### config.mk
export PLATFORM = ihp-sg13g2
export DESIGN_NAME = gate_bist_ctrl
export DESIGN_NICKNAME = d
export VERILOG_FILES = /design/src/rtl/gate_bist_pkg.sv /design/src/rtl/gate_bist_ctrl.sv
export SDC_FILE = /design/constraint.sdc
export NUM_CORES = 1
export LEC_CHECK = 0
export BUFFER_PORTS_ARGS = -buffer_cell sg13g2_buf_2
export CORE_MARGIN = 35
export CORE_UTILIZATION = 57
export DETAILED_ROUTE_END_ITERATION = 10
export PLACE_DENSITY = 0.82
export SYNTH_ARGS = -nofsm -noshare
export SYNTH_HDL_FRONTEND = slang
export SYNTH_SLANG_ARGS = --single-unit
### constraint.sdc
create_clock -name clk -period 1.9 [get_ports clk]
set_clock_uncertainty 0.1 [all_clocks]
set_input_delay 0.38 -clock clk [delete_from_list [all_inputs] [get_ports clk]]
set_output_delay 0.38 -clock clk [all_outputs]
set_load 0.02 [all_outputs]
### src/rtl/gate_bist_pkg.sv
// Shared constants for the gate-select BIST: op encodings, golden truth table
// nibbles, FSM states and the vector-to-drive mapping.
package gate_bist_pkg;

    localparam int OP_AND  = 0;
    localparam int OP_OR   = 1;
    localparam int OP_NOT  = 2;
    localparam int OP_NAND = 3;
    localparam int OP_NOR  = 4;
    localparam int OP_XOR  = 5;

    localparam int NUM_VEC = 25;

    // Nibbles are indexed by {a,b}: bit3 = ab 11 ... bit0 = ab 00
    localparam logic [3:0] GOLD_AND  = 4'b1000;
    localparam logic [3:0] GOLD_OR   = 4'b1110;
    localparam logic [3:0] GOLD_NOT  = 4'b0011;
    localparam logic [3:0] GOLD_NAND = 4'b0111;
    localparam logic [3:0] GOLD_NOR  = 4'b0001;
    localparam logic [3:0] GOLD_XOR  = 4'b0110;

    // Vector 24 is the disable check, which must read back 0
    localparam logic [NUM_VEC-1:0] EXPECTED =
        {1'b0, GOLD_XOR, GOLD_NOR, GOLD_NAND, GOLD_NOT, GOLD_OR, GOLD_AND};

    typedef enum logic [1:0] {IDLE, RUN, DONE} state_t;

    typedef struct packed {
        logic       enable;
        logic [2:0] op;
        logic       a;
        logic       b;
    } drive_t;

    localparam drive_t DRIVE_IDLE = '0;

    function automatic drive_t vec_drive(input logic [4:0] k);
        drive_t d;
        if (k == 5'(NUM_VEC - 1)) begin
            d.enable = 1'b0;
            d.op     = 3'b000;
            d.a      = 1'b1;
            d.b      = 1'b1;
        end else begin
            d.enable = 1'b1;
            d.op     = k[4:2];
            d.a      = k[1];
            d.b      = k[0];
        end
        return d;
    endfunction

endpackage

### src/rtl/gate_bist_ctrl.sv
// BIST sequencer: sweeps all 25 gate-unit vectors, samples gate_out after a
// settle interval and accumulates a per-vector result and mismatch map.
module gate_bist_ctrl #(
    parameter int SETTLE_CYCLES = 1
) (
    input  logic        clk,
    input  logic        rst_n,
    input  logic        start,
    input  logic        gate_out,
    output logic        data1,
    output logic        data2,
    output logic        Enable,
    output logic [2:0]  op_cntrl,
    output logic        busy,
    output logic        done,
    output logic        pass,
    output logic [24:0] fail_mask,
    output logic [24:0] result_vec
);
    import gate_bist_pkg::*;

    state_t      state_q, state_d;
    logic [4:0]  vec_q, vec_d;
    logic [3:0]  cnt_q, cnt_d;
    drive_t      drive_q, drive_d;
    logic        busy_d, done_d, pass_d;
    logic [24:0] fail_d, res_d;
    logic        sample_bad;

    always_ff @(posedge clk or negedge rst_n) begin
        if (!rst_n) begin
            state_q    <= IDLE;
            vec_q      <= '0;
            cnt_q      <= '0;
            drive_q    <= DRIVE_IDLE;
            busy       <= 1'b0;
            done       <= 1'b0;
            pass       <= 1'b0;
            fail_mask  <= '0;
            result_vec <= '0;
        end else begin
            state_q    <= state_d;
            vec_q      <= vec_d;
            cnt_q      <= cnt_d;
            drive_q    <= drive_d;
            busy       <= busy_d;
            done       <= done_d;
            pass       <= pass_d;
            fail_mask  <= fail_d;
            result_vec <= res_d;
        end
    end

    always_comb begin
        state_d    = state_q;
        vec_d      = vec_q;
        cnt_d      = cnt_q;
        drive_d    = drive_q;
        busy_d     = busy;
        done_d     = done;
        pass_d     = pass;
        fail_d     = fail_mask;
        res_d      = result_vec;
        sample_bad = 1'b0;

        case (state_q)
            IDLE, DONE: begin
                if (start) begin
                    state_d = RUN;
                    vec_d   = '0;
                    cnt_d   = '0;
                    fail_d  = '0;
                    res_d   = '0;
                    busy_d  = 1'b1;
                    done_d  = 1'b0;
                    pass_d  = 1'b0;
                    drive_d = vec_drive(5'd0);
                end
            end
            RUN: begin
                if (cnt_q == 4'(SETTLE_CYCLES)) begin
                    sample_bad    = (gate_out != EXPECTED[vec_q]);
                    res_d[vec_q]  = gate_out;
                    fail_d[vec_q] = sample_bad;
                    cnt_d         = '0;
                    if (vec_q == 5'(NUM_VEC - 1)) begin
                        // pass must include the bit written on this same edge
                        state_d = DONE;
                        vec_d   = '0;
                        busy_d  = 1'b0;
                        done_d  = 1'b1;
                        pass_d  = (fail_d == '0);
                        drive_d = DRIVE_IDLE;
                    end else begin
                        vec_d   = vec_q + 5'd1;
                        drive_d = vec_drive(vec_q + 5'd1);
                    end
                end else begin
                    cnt_d = cnt_q + 4'd1;
                end
            end
            default: state_d = IDLE;
        endcase
    end

    assign data1    = drive_q.a;
    assign data2    = drive_q.b;
    assign Enable   = drive_q.enable;
    assign op_cntrl = drive_q.op;

endmodule

### ihp-sg13g2_excerpts/config.mk
# Excerpt of ihp-sg13g2/config.mk
# The design's config.mk overrides what is set with ?=.
export DONT_USE_CELLS += \
sg13g2_lgcp_1 \
sg13g2_sighold \
sg13g2_slgcp_1 \
sg13g2_dfrbp_2
export MIN_ROUTING_LAYER    ?= Metal2
export MAX_ROUTING_LAYER    ?= Metal5
### ihp-sg13g2_excerpts/tech.lef
# Excerpt of ihp-sg13g2/lef/sg13g2_tech.lef
LAYER Metal2
  TYPE ROUTING ;
  DIRECTION VERTICAL ;
  PITCH 0.48 ;
  WIDTH 0.20 ;
END Metal2
LAYER Metal3
  TYPE ROUTING ;
  DIRECTION HORIZONTAL ;
  PITCH 0.42 ;
  WIDTH 0.20 ;
END Metal3
LAYER Metal4
  TYPE ROUTING ;
  DIRECTION VERTICAL ;
  PITCH 0.48 ;
  WIDTH 0.20 ;
END Metal4
LAYER Metal5
  TYPE ROUTING ;
  DIRECTION HORIZONTAL ;
  PITCH 0.42 ;
  WIDTH 0.20 ;
END Metal5
# Excerpt of ihp-sg13g2/lef/sg13g2_stdcell.lef
SITE CoreSite
  CLASS CORE ;
  SIZE 0.48 BY 3.78 ;
END CoreSite
### ihp-sg13g2_excerpts/setRC.tcl
# Excerpt of ihp-sg13g2/setRC.tcl
# Resistance in kohm and capacitance in pF, per um of wire. Final timing uses extracted values instead.
set_layer_rc -layer Metal2 -resistance 2.53519E-03 -capacitance 1.69121E-04
set_layer_rc -layer Metal3 -resistance 1.54329E-03 -capacitance 1.82832E-04
set_layer_rc -layer Metal4 -resistance 6.31424E-04 -capacitance 1.66454E-04
set_layer_rc -layer Metal5 -resistance 6.84051E-04 -capacitance 8.57431E-05
set_wire_rc -signal -resistance 2.07259E-03 -capacitance 1.73072E-04
set_wire_rc -clock -resistance 2.48603E-03 -capacitance 1.44812E-04
### ihp-sg13g2_excerpts/cells.lib
/* Parts of the Liberty data used for synthesis and timing (excerpt, values as in the source).
   Cells: for some kinds of gate, the type with the most instances after synthesis (run 1). Some
   cells of the worst setup path after layout (run 1) are included. Some of that path's arcs have
   their delay table, in full. The other tables are samples, cut to their first index points. Other
   cells, attributes and tables are omitted. */
/* ihp-sg13g2/lib/sg13g2_stdcell_typ_1p20V_25C.lib */
library (sg13g2_stdcell_typ_1p20V_25C) {
  delay_model : table_lookup;
  capacitive_load_unit (1,pf);
  leakage_power_unit : "1pW";
  time_unit : "1ns";
  voltage_unit : "1V";
  nom_temperature : 25;
  nom_voltage : 1.2;
  operating_conditions (sg13g2_stdcell_typ_1p20V_25C) {
    process : 1;
    temperature : 25;
    voltage : 1.2;
  }
  power_lut_template (POWER_7x7ds1) {
    variable_1 : input_transition_time;
    variable_2 : total_output_net_capacitance;
  }
  lu_table_template (TIMING_DELAY_7x7ds1) {
    variable_1 : input_net_transition;
    variable_2 : total_output_net_capacitance;
  }
  power_lut_template (passive_POWER_7x1ds1) {
    variable_1 : input_transition_time;
  }
  cell (sg13g2_a21o_1) {
    area : 12.7008;
    cell_leakage_power : 158.296;
    pin (X) {
      direction : "output";
      function : "((A1*A2)+B1)";
    }
    pin (A1) {
      direction : "input";
      capacitance : 0.00271758;
    }
    pin (A2) {
      direction : "input";
      capacitance : 0.00280734;
    }
    pin (B1) {
      direction : "input";
      capacitance : 0.00263163;
    }
  }
  cell (sg13g2_a21oi_1) {
    area : 9.072;
    pin (Y) {
      direction : "output";
      function : "!((A1*A2)+B1)";
      timing () {
        related_pin : "A2";
        timing_sense : negative_unate;
        timing_type : combinational;
        cell_fall (TIMING_DELAY_7x7ds1) {
          index_1 ("0.0186, 0.0966, 0.174, 0.3294, 0.6408, 1.263, 2.5074");
          index_2 ("0.001, 0.0234, 0.039, 0.0648, 0.108, 0.18, 0.3");
          values ( \
            "0.0437264, 0.138243, 0.202253, 0.307777, 0.484323, 0.777835, 1.26719", \
            "0.0725252, 0.175583, 0.240124, 0.345771, 0.522307, 0.816419, 1.30523", \
            "0.0914559, 0.207923, 0.275062, 0.381905, 0.558629, 0.85247, 1.34211", \
            "0.117786, 0.261257, 0.336195, 0.449849, 0.629933, 0.924408, 1.41415", \
            "0.153592, 0.344823, 0.436272, 0.566693, 0.762833, 1.06775, 1.55973", \
            "0.200996, 0.46861, 0.587389, 0.752247, 0.983912, 1.32493, 1.84301", \
            "0.265774, 0.637842, 0.805929, 1.027, 1.32473, 1.73945, 2.33171" \
          );
        }
      }
    }
    pin (A1) {
      direction : "input";
      capacitance : 0.00301392;
    }
    pin (A2) {
      direction : "input";
      capacitance : 0.00304949;
    }
    pin (B1) {
      direction : "input";
      capacitance : 0.00287829;
    }
  }
  cell (sg13g2_dfrbpq_1) {
    area : 48.9888;
    cell_leakage_power : 510.516;
    pin (Q) {
      direction : "output";
      function : "IQ";
    }
    pin (CLK) {
      direction : "input";
      capacitance : 0.00276968;
      internal_power () {
        rise_power (passive_POWER_7x1ds1) {
          index_1 ("0.0186, 0.0966");
          values ( \
            "0.0110468, 0.0106605" \
          );
        }
      }
    }
    pin (D) {
      direction : "input";
      capacitance : 0.00141962;
    }
    pin (RESET_B) {
      direction : "input";
      capacitance : 0.00508666;
    }
    ff (IQ,IQN) {
      clear : "RESET_B'";
      clocked_on : "CLK";
      next_state : "D";
    }
  }
  cell (sg13g2_nand2_1) {
    area : 7.2576;
    cell_leakage_power : 81.2456;
    pin (Y) {
      direction : "output";
      function : "!(A*B)";
    }
    pin (A) {
      direction : "input";
      capacitance : 0.00288593;
    }
    pin (B) {
      direction : "input";
      capacitance : 0.00297812;
    }
  }
  cell (sg13g2_nand3_1) {
    area : 9.072;
    pin (Y) {
      direction : "output";
      function : "!(A*B*C)";
      timing () {
        related_pin : "B";
        timing_sense : negative_unate;
        timing_type : combinational;
        cell_fall (TIMING_DELAY_7x7ds1) {
          index_1 ("0.0186, 0.0966, 0.174, 0.3294, 0.6408, 1.263, 2.5074");
          index_2 ("0.001, 0.0234, 0.039, 0.0648, 0.108, 0.18, 0.3");
          values ( \
            "0.0533148, 0.188643, 0.281644, 0.435409, 0.692412, 1.12095, 1.83511", \
            "0.0793009, 0.223065, 0.316535, 0.470481, 0.727995, 1.15692, 1.87092", \
            "0.0964369, 0.254611, 0.349713, 0.504202, 0.761771, 1.19054, 1.9057", \
            "0.119542, 0.308527, 0.411013, 0.569884, 0.82877, 1.25777, 1.97299", \
            "0.151558, 0.395689, 0.514605, 0.689952, 0.960926, 1.39386, 2.10871", \
            "0.19783, 0.52577, 0.675432, 0.886294, 1.19177, 1.65365, 2.38264", \
            "0.268195, 0.709684, 0.911292, 1.18024, 1.55747, 2.09096, 2.88425" \
          );
        }
      }
    }
    pin (A) {
      direction : "input";
      capacitance : 0.00287977;
    }
    pin (B) {
      direction : "input";
      capacitance : 0.00300949;
    }
    pin (C) {
      direction : "input";
      capacitance : 0.00297917;
    }
  }
  cell (sg13g2_nor2_1) {
    area : 7.2576;
    cell_leakage_power : 82.9235;
    pin (Y) {
      direction : "output";
      function : "!(A+B)";
    }
    pin (A) {
      direction : "input";
      capacitance : 0.00304068;
    }
    pin (B) {
      direction : "input";
      capacitance : 0.00291906;
    }
  }
  cell (sg13g2_nor2b_1) {
    area : 9.072;
    pin (Y) {
      direction : "output";
      function : "!(A+!B_N)";
      timing () {
        related_pin : "A";
        timing_sense : negative_unate;
        timing_type : combinational;
        cell_fall (TIMING_DELAY_7x7ds1) {
          index_1 ("0.0186, 0.0966, 0.174, 0.3294, 0.6408, 1.263, 2.5074");
          index_2 ("0.001, 0.0234, 0.039, 0.0648, 0.108, 0.18, 0.3");
          values ( \
            "0.0218649, 0.0737125, 0.108211, 0.165156, 0.260477, 0.419347, 0.684112", \
            "0.0430792, 0.119788, 0.157283, 0.215415, 0.310776, 0.469645, 0.734273", \
            "0.0544813, 0.15415, 0.198173, 0.261727, 0.359744, 0.518857, 0.783385", \
            "0.0687593, 0.205549, 0.262289, 0.339516, 0.449647, 0.615229, 0.880707", \
            "0.0872191, 0.280762, 0.358065, 0.460062, 0.597672, 0.79008, 1.07372", \
            "0.108967, 0.384378, 0.495463, 0.635317, 0.822715, 1.06855, 1.40809", \
            "0.130693, 0.515384, 0.677396, 0.882971, 1.1426, 1.48354, 1.92662" \
          );
        }
      }
    }
    pin (A) {
      direction : "input";
      capacitance : 0.00292348;
    }
    pin (B_N) {
      direction : "input";
      capacitance : 0.00226593;
    }
  }
  cell (sg13g2_o21ai_1) {
    area : 9.072;
    cell_leakage_power : 126.64;
    pin (Y) {
      direction : "output";
      function : "!((A1+A2)*B1)";
      internal_power () {
        related_pin : "B1";
        rise_power (POWER_7x7ds1) {
          index_1 ("0.0186, 0.0966, 0.174");
          index_2 ("0.001, 0.0234");
          values ( \
            "0.00172614, 0.00224959", \
            "0.00156982, 0.00200902", \
            "0.00172095, 0.00186158" \
          );
        }
      }
    }
    pin (A1) {
      direction : "input";
      capacitance : 0.00337155;
    }
    pin (A2) {
      direction : "input";
      capacitance : 0.0033406;
    }
    pin (B1) {
      direction : "input";
      capacitance : 0.00320963;
    }
  }
}
* Use of the excerpt's cells after synthesis (run 1)
** Instances and area
- dfrbpq_1 :: count 69, total area 3380.2 sq um
- o21ai_1 :: count 68, total area 616.9 sq um
- nand2_1 :: count 67, total area 486.3 sq um
- a21o_1 :: count 32, total area 406.4 sq um
- nor2_1 :: count 28, total area 203.2 sq um
- a21oi_1 :: count 17, total area 154.2 sq um
- nand3_1 :: count 16, total area 145.2 sq um
- nor2b_1 :: count 8, total area 72.6 sq um
- types not in the excerpt (23) :: count 116, total area 1206.2 sq um
- all cells :: count 421, total area 6671.2 sq um

* Worst setup path after layout (run 1), arc by arc
Loads are pin plus wire capacitance. Wire resistance can move a delay away from a plain table lookup.
** Launch
- Kind :: reg-to-reg
- Launch clock arrival :: 0.3317 ns
** Arc by arc
- dfrbpq_1 :: pins CLK->Q, edge in and out rise->rise, input wire delay 0.0000 ns, input transition 0.0329 ns, load capacitance 0.0303 pF, arc delay 0.2476 ns, arrival at the output 0.5793 ns
- buf_1 :: pins A->X, edge in and out rise->rise, input wire delay 0.0002 ns, input transition 0.1286 ns, load capacitance 0.0381 pF, arc delay 0.1990 ns, arrival at the output 0.7785 ns
- nor2b_1 :: pins A->Y, edge in and out rise->fall, input wire delay 0.0002 ns, input transition 0.1607 ns, load capacitance 0.0263 pF, arc delay 0.1560 ns, arrival at the output 0.9347 ns
- o21ai_1 :: pins A2->Y, edge in and out fall->rise, input wire delay 0.0004 ns, input transition 0.1116 ns, load capacitance 0.0065 pF, arc delay 0.1328 ns, arrival at the output 1.0680 ns
- a21oi_1 :: pins A2->Y, edge in and out rise->fall, input wire delay 0.0001 ns, input transition 0.1081 ns, load capacitance 0.0085 pF, arc delay 0.1104 ns, arrival at the output 1.1784 ns
- o21ai_1 :: pins A1->Y, edge in and out fall->rise, input wire delay 0.0000 ns, input transition 0.0739 ns, load capacitance 0.0070 pF, arc delay 0.1298 ns, arrival at the output 1.3082 ns
- nand3_1 :: pins B->Y, edge in and out rise->fall, input wire delay 0.0001 ns, input transition 0.1117 ns, load capacitance 0.0259 pF, arc delay 0.2442 ns, arrival at the output 1.5525 ns
- buf_2 :: pins A->X, edge in and out fall->fall, input wire delay 0.0005 ns, input transition 0.2326 ns, load capacitance 0.0412 pF, arc delay 0.1917 ns, arrival at the output 1.7447 ns
- o21ai_1 :: pins A1->Y, edge in and out fall->rise, input wire delay 0.0008 ns, input transition 0.0801 ns, load capacitance 0.0056 pF, arc delay 0.1222 ns, arrival at the output 1.8677 ns
** End of the path
- Data arrival time :: 1.8678 ns
- Required time :: 1.9983 ns
- Slack :: 0.1305 ns

==> impl_metrics.toml, run 1 <==
[synthesis]
synthTopCellsByArea = "dfrbpq_1 51%, o21ai_1 9.2%, nand2_1 7.3%"
yosysUniqueCellTypes = 31
ys_ff_latch = 69
syn_inst = 421
synth_nets = 425
synth_ff_type = "dfrbpq_1"
synth_top_cell_by_area = "dfrbpq_1"
synth_top_area_frac = 0.507
syn_avg_cell_area_sq_um = 15.8
ys_seq_area_frac = 0.507
yosysWarnings = 1
netlist_area_sq_mm = 0.00667

[drt]
wl_metal4_um = 828
first_iter_violations = 206
vias = 3533
drt-vias-per-instance = 6.59
wl_per_cell_um = 30.4
ant_nets = 0
wl_metal3_mm = 7.51
metal2_length_mm = 7.93
highest_layer = "Metal4"
drt-total-wl_mm = 16.3
drc = 0
firstDrtPassIters = 4

[layout]
diodes = 0
final_common_cell = "dfrbpq_1"
stdcell_count = 536
area_growth_pct = 16.5
final_nets = 531
drive_above_1_share = 0.174
fin_area_sq_mm = 0.00777
mostFrequentLayoutCells = "69 x dfrbpq_1, 68 x o21ai_1, 67 x nand2_1, 67 x buf_2, 44 x buf_1"
fillers = 550

[die]
std_cell_rows = 27
core-area_sq_mm = 0.0110
die_x_um = 178
taps = 0
die_h_um = 178
initial_core_util = 0.605
num_io_pins = 63
die_area_sq_mm = 0.0317

[power_and_ir_drop]
combPwrFrac = 0.034
power.internal_mw = 2.65
p_seq_frac = 0.626
p_clk_frac = 0.340
powerDensity_mw_per_mm2 = 406
ir_worst_vdd_mv = 6.24
power_mw = 3.16
p_sw_mw = 0.510
switching_share = 0.161
leakagePower_nw = 246

[setup_path]
cp_slowest_stage_delay_ns = 0.25
worstSetupStartpointType = "flip-flop"
cpMostUsedCell = "o21ai_1"
worstPathArrival_ns = 1.87
crit_path_max_fanout = 8
crit_required_ns = 2.00
critical_path_class = "reg2reg"
cp-end-kind = "flip-flop"
cp_cell_sequence = "buf_1 > nor2b_1 > o21ai_1 > a21oi_1 > o21ai_1 > nand3_1 > buf_2 > o21ai_1"
crit_path_top_delay_cell = "dfrbpq_1"

[sta]
fanout_violations = 1
tightestPinTransition_ns = 0.338
setup_viol = 0
setup_ws_ns = 0.131
period_minus_slack_ns = 1.77
fin_crit_sh = 0.931
tns_ns = 0
fmax_mhz = 565
relSlewSlack = 0.865
slew_violations = 0
finalHoldViolations = 0
rsz0062_at_grt = "no"

[place]
pre_cts_ws_ns = 0.183
io_buffers = 62
placed_cell_area_sq_mm = 0.00732
dp_cells = 508
gp_congestion = 0.515
place_hpwl_mm = 12.9

[global_routing]
grt_overflow = 0
grt_max_degree = 17
grt_pass1_wl_mm = 24.5
track_usage = 0.0684
antenna_found_initial = 0
grt_pass1_vias = 3534

[clocking]
insertion_delay_ns = 0.33
cts_tree = "done"
clock-sinks = 69
cts_hold_buffers = 0
cts_buffer_depth = 2
h-tree-depth = 4
cts_setup_buffers = 0
cts_resized = 0
cts_made_buffers = 17
clk_pin_slew_ns = 0.03
cts_root_buffer = "buf_4"

[run]
drv_cap = 0

[outcome]
status = "finished with violations"
violations = "max-fanout violations"

[min_path]
worstHoldPathType = "in2async"
## power groups by stage
stage / sequential, mW / clock [mW] / combinational (mW)
floorplan: 2.01 / 0 / 0.0259
global placement: 1.99 / 0 / 0.109
detailed placement: 1.99 / 0 / 0.112
CTS: 1.98 / 1.08 / 0.112
global route: 1.98 / 1.14 / 0.121
finish: 1.98 / 1.07 / 0.109
## per-layer routing
layer	up-vias	GRT usage
Metal1	1727	-
Metal2	1647	0.166
Metal3	159	0.113
Metal4	0	0
Metal5	-	0
## logic make-up after synthesis
group,Yosys count,synth area share
AOI/OAI and AO/OA,128,0.195
xor gates and xnor gates,1,0.00218
buffers and inverters,40,0.0552
DFF,69,0.507
muxes,5,0.0136
and+or+nand+nor,178,0.227
## sequential cells by signal, summed over array words and instances (netlist names), 2 cells and up
register,flops
fail_mask,25
result_vec,25
vec_q,5
cnt_q,4
op_cntrl,2
state_q,2
## cells in the mapped netlist (all sizes together) (2+ instances only)
library cell  count
nand3b            3
mux2              5
nand3            16
or4               2
nand4             2
or3               3
nor2             32
or2               6
dfrbpq           69
a21o             32
nor4              5
o21ai            68
buf              24
nand2            68
and2              5
inv              16
nand2b           14
nor2b            11
nor3             10
a22oi            10
a21oi            17
## worst max-delay path, delay by kind of cell, from the launching register on
family | cells | cell delay (ns)
AOI/OAI and AO/OA | 4 | 0.49
buffers and inverters | 2 | 0.39
DFF | 1 | 0.25
and+or+nand+nor | 2 | 0.40
## metrics by stage
step | utilization | hold WS, ns
final | 0.705 | 0.183
after global placement | 0.664 | 0.171
after detailed placement | 0.664 | 0.179
after CTS | 0.705 | 0.176
after global routing | 0.705 | 0.173
after floorplan | - | 0.175
## final cells by class
class                   count  area, sq um  area share
multi-input cells         312         2920       0.376
inverters                  16         87.1      0.0112
flip-flops and latches     69         3380       0.435
clock buffers              17          392      0.0504
repair buffers            111          927       0.119
clock inverters            11         59.9     0.00771
## final timing paths
path	start	to	slack, ns	depth (start not counted)
max	vec_q[1]	fail_mask[12]	0.13	8
min	rst_n	result_vec[3]	0.18	1
max reg2reg	vec_q[1]	fail_mask[12]	0.13	8
min reg2reg	result_vec[15]	result_vec[15]	0.19	2
max in group asynchronous	rst_n	fail_mask[9]	1.01	3
min in group clk	result_vec[15]	result_vec[15]	0.19	2
No activity file was read; power rests on OpenSTA's default activity.
==> run 2: changes to the inputs <==
--- a/config.mk
+++ b/config.mk
@@ -5,11 +5,12 @@
 export SDC_FILE = /design/constraint.sdc
 export NUM_CORES = 1
 export LEC_CHECK = 0
-export BUFFER_PORTS_ARGS = -buffer_cell sg13g2_buf_2
+export BUFFER_PORTS_ARGS = -buffer_cell sg13g2_buf_4
 export CORE_MARGIN = 35
 export CORE_UTILIZATION = 57
 export DETAILED_ROUTE_END_ITERATION = 10
 export PLACE_DENSITY = 0.82
+export SETUP_SLACK_MARGIN = 0.15
 export SYNTH_ARGS = -nofsm -noshare
 export SYNTH_HDL_FRONTEND = slang
 export SYNTH_SLANG_ARGS = --single-unit
==> impl_metrics.toml, run 2 (synthesized netlist as in run 1, its figures left out) <==
[layout]
final_common_cell = "dfrbpq_1"
fillers = 516
final_nets = 537
mostFrequentLayoutCells = "69 x dfrbpq_1, 68 x o21ai_1, 67 x nand2_1"
drive_above_1_share = 0.172
fin_util = 0.741
reg_top3 = "fail_mask x25, result_vec x25, vec_q x5"
diodes = 0
stdcell_count = 542
area_growth_pct = 22.4

[power_and_ir_drop]
ir_worst_vdd_mv = 5.42
switching_share = 0.161
p_clk_frac = 0.338
p_seq_frac = 0.623
power.internal_mw = 2.66
powerDensity_mw_per_mm2 = 389
combPwrFrac = 0.039
power_mw = 3.18
leakagePower_nw = 231
p_sw_mw = 0.511

[clocking]
cts_root_buffer = "buf_4"
clock-sinks = 69
h-tree-depth = 4
clk_pin_slew_ns = 0.03
insertion_delay_ns = 0.34
cts_buffer_depth = 2
cts_made_buffers = 17
cts_hold_buffers = 0
cts_tree = "done"

[place]
io_buffers = 62
place_hpwl_mm = 12.8
dp_cells = 513
gp_congestion = 0.510

[sta]
finalHoldViolations = 0
slew_violations = 0
period_minus_slack_ns = 1.65
rsz0062_at_grt = "no"
relSlewSlack = 0.875
tns_ns = 0
fin_crit_sh = 0.869
fanout_violations = 1
fmax_mhz = 606
tightestPinTransition_ns = 0.312
setup_viol = 0

[drt]
first_iter_violations = 205
metal2_length_mm = 7.60
wl_metal3_mm = 7.54
drt-total-wl_mm = 16.1
wl_per_cell_um = 29.7
drc = 0
drt-vias-per-instance = 6.63
firstDrtPassIters = 5
wl_metal4_um = 906
ant_nets = 0
vias = 3591

[die]
core-area_sq_mm = 0.0110
taps = 0
die_x_um = 178
std_cell_rows = 27
initial_core_util = 0.605
num_io_pins = 63
die_area_sq_mm = 0.0317
die_h_um = 178

[global_routing]
grt_overflow = 0
grt_max_degree = 17
track_usage = 0.0689
grt_pass1_vias = 3542
grt_pass1_wl_mm = 24.6
antenna_found_initial = 0

[outcome]
status = "finished with violations"
violations = "max-fanout violations"

[setup_path]
critical_path_class = "reg2reg"
crit_path_max_fanout = 8
cp-end-kind = "flip-flop"
crit_required_ns = 2.00
worstSetupStartpointType = "flip-flop"
worstPathArrival_ns = 1.75

[run]
drv_cap = 0

[min_path]
worstHoldPathType = "in2reg"
[run 2: cell count changes in the layout (fill, tap and decap cells not counted)]
cell and change:
buf_1 +6, buf_2 -65, buf_4 +65
[run 2: final timing paths]
kind / from / slack (ns) / cells past startpoint / end
worst max-delay path: cnt_q[1] / 0.25 / 8 / vec_q[1]
worst min-delay path: gate_out / 0.18 / 3 / fail_mask[16]
worst max register to register: cnt_q[1] / 0.25 / 8 / vec_q[1]
worst min register to register: result_vec[9] / 0.19 / 2 / result_vec[9]
max in group asynchronous: rst_n / 1.03 / 3 / state_q[0]
min in group asynchronous: rst_n / 0.31 / 2 / vec_q[4]
[run 2: layer usage]
layer | share of wire | global-route usage | vias to the layer above
Metal5 | 0.0024 | 0 | -
Metal4 | 0.056 | 0.00265 | 8
Metal3 | 0.47 | 0.115 | 167
Metal2 | 0.47 | 0.164 | 1677
Metal1 | - | - | 1739
[run 2: what timing repair did]
item                                    in CTS  in global routing
gates resized for setup                      0                  0
endpoints found under the setup margin       0                  5
setup buffers                                0                  1
[run 2: layout make-up]
type	count	area, sq um	share of cell area
clock inverters	11	59.9	0.00733
repair buffers	117	1320	0.162
inverters	16	87.1	0.0107
clock buffers	17	392	0.0480
flip-flops and latches	69	3380	0.414
multi-input cells	312	2920	0.358
[run 2: worst max-delay path, cell delays in order, from the launching register on]
cell and delay [ns]:
dfrbpq_1 0.21, nor3_1 0.17, nand3_1 0.32, buf_2 0.18, buf_1 0.15, buf_1 0.15, nor2_1 0.09, o21ai_1 0.08
o21ai_1 0.06
[run 2: stage by stage]
step / instance area, sq um / hold slack, ns / setup WS [ns]
after floorplan: 6670 / 0.175 / 0.497
after global placement: 7700 / 0.175 / 0.318
after detailed placement: 7700 / 0.185 / 0.277
after CTS: 8150 / 0.169 / 0.264
after global routing: 8170 / 0.157 / 0.180
final: 8170 / 0.178 / 0.250
[run 2: power by group through the flow]
| stage | combinational [mW] | sequential, mW | clock [mW] |
|---|---|---|---|
| detailed placement | 0.127 | 2.00 | 0 |
| global placement | 0.124 | 2.00 | 0 |
| CTS | 0.128 | 1.98 | 1.08 |
| global route | 0.137 | 1.98 | 1.14 |
| finish | 0.124 | 1.98 | 1.07 |
| floorplan | 0.0259 | 2.01 | 0 |
==> run 3: changes to the inputs <==
--- a/config.mk
+++ b/config.mk
@@ -6,11 +6,11 @@
 export NUM_CORES = 1
 export LEC_CHECK = 0
 export BUFFER_PORTS_ARGS = -buffer_cell sg13g2_buf_4
-export CORE_MARGIN = 35
+export CORE_MARGIN = 20
 export CORE_UTILIZATION = 57
 export DETAILED_ROUTE_END_ITERATION = 10
 export PLACE_DENSITY = 0.82
-export SETUP_SLACK_MARGIN = 0.15
+export SETUP_SLACK_MARGIN = 0.1
 export SYNTH_ARGS = -nofsm -noshare
 export SYNTH_HDL_FRONTEND = slang
 export SYNTH_SLANG_ARGS = --single-unit
==> impl_metrics.toml, run 3 (synthesized netlist as in run 1, its figures left out) <==
[die]
core-area_sq_mm = 0.0110
num_io_pins = 63
std_cell_rows = 27
die_h_um = 148
die_area_sq_mm = 0.0220
taps = 0
initial_core_util = 0.605
die_x_um = 148

[sta]
setup_viol = 0
fanout_violations = 1
fmax_mhz = 588
rsz0062_at_grt = "no"
tns_ns = 0
fin_crit_sh = 0.895
worst_hold_slack_ns = 0.144
tightestPinTransition_ns = 0.323
finalHoldViolations = 0
period_minus_slack_ns = 1.70
slew_violations = 0
relSlewSlack = 0.871

[setup_path]
cp_slowest_stage_delay_ns = 0.26
worstPathArrival_ns = 1.79
crit_path_top_delay_cell = "dfrbpq_1"
crit_required_ns = 1.99
cpMostUsedCell = "buf_1"
crit_path_max_fanout = 8
critical_path_class = "reg2reg"
critPathBufInv = 3
cp-end-kind = "flip-flop"
worstSetupStartpointType = "flip-flop"
cpLargestDelayFamily = "buffers and inverters"
cp_cell_sequence = "buf_1 > nand2_2 > a221oi_1 > or3_1 > nand3_1 > buf_1 > buf_1 > o21ai_1"

[power_and_ir_drop]
leakagePower_nw = 237
ir_worst_vdd_mv = 7.20
powerDensity_mw_per_mm2 = 388

[global_routing]
grt_pass1_vias = 3472
grt_max_degree = 17
antenna_found_initial = 0
track_usage = 0.0947
grt_overflow = 0
grt_pass1_wl_mm = 23.3

[place]
gp_congestion = 0.526
place_hpwl_mm = 11.6
io_buffers = 62

[drt]
drt-vias-per-instance = 6.49
wl_per_cell_um = 27.1
wl_metal3_mm = 6.72
vias = 3524
wl_metal4_mm = 1.02
first_iter_violations = 262
drc = 0
drt-total-wl_mm = 14.7
ant_nets = 0
metal2_length_mm = 6.90
firstDrtPassIters = 4

[layout]
area_growth_pct = 22.2
diodes = 0
multi_input_area_sq_mm = 0.00292
final_common_cell = "dfrbpq_1"
reg_top3 = "fail_mask x25, result_vec x25, vec_q x5"
drive_above_1_share = 0.166
mostFrequentLayoutCells = "69 x dfrbpq_1, 68 x o21ai_1, 67 x nand2_1"
fillers = 498
final_nets = 538
regArea_sq_mm = 0.00338

[min_path]
worstHoldPathType = "in2async"

[clocking]
clk_pin_slew_ns = 0.03
cts_hold_buffers = 0
cts_setup_buffers = 0
cts_tree = "done"
cts_made_buffers = 17
clock-sinks = 69
cts_resized = 0
cts_root_buffer = "buf_4"
insertion_delay_ns = 0.34
cts_buffer_depth = 2
h-tree-depth = 4

[outcome]
status = "finished with violations"
violations = "max-fanout violations"

[run]
drv_cap = 0
==> run 3: layout make-up <==
cell class,instances,share of cell area
clock inverter,11,0.00734
inverter,16,0.0107
timing repair buffer,118,0.161
sequential,69,0.415
clock buffer,17,0.0481
multi-input combinational,312,0.359
==> run 3: layer usage <==
layer / up-vias / GRT usage / share of wire
Metal5: - / 0 / 0.0062
Metal4: 8 / 0.000212 / 0.069
Metal3: 182 / 0.152 / 0.46
Metal1: 1741 / - / -
Metal2: 1593 / 0.236 / 0.47
==> run 3: worst paths after layout <==
path / start / end / slack [ns] / depth (start not counted)
min in group clk: gate_out / fail_mask[16] / 0.17 / 3
hold reg to reg: result_vec[4] / result_vec[4] / 0.19 / 2
hold / removal: rst_n / result_vec[4] / 0.14 / 1
setup reg to reg: vec_q[1] / result_vec[11] / 0.20 / 8
setup / recovery: vec_q[1] / result_vec[11] / 0.20 / 8
max in group asynchronous: rst_n / vec_q[0] / 1.03 / 3
==> run 3: report_power, final <==
group,switching (mW),total (mW),internal (mW)
logic,0.0687,0.123,0.0546
registers,0.0185,1.98,1.96
clock network,0.410,1.06,0.651
==> run 3: worst register-to-register path: cells and delay by family, from the launching register on <==
| kind | cells | stage delay, ns |
|---|---|---|
| buffers and inverters | 3 | 0.45 |
| AND/OR/NAND/NOR | 3 | 0.39 |
| flip-flops | 1 | 0.26 |
| AO/OA/AOI/OAI | 2 | 0.37 |
==> run 3: stage by stage <==
step | setup slack, ns | instances | instance area, sq um | total power [mW] | util
2_1_floorplan | 0.497 | 421 | 6670 | 2.04 | -
3_3_place_gp | 0.318 | 515 | 7700 | 2.12 | 0.699
3_5_place_dp | 0.266 | 515 | 7700 | 2.12 | 0.699
4_1_cts | 0.249 | 543 | 8150 | 3.18 | 0.740
5_1_grt | 0.125 | 543 | 8150 | 3.26 | 0.740
6_report | 0.200 | 543 | 8150 | 3.16 | 0.740
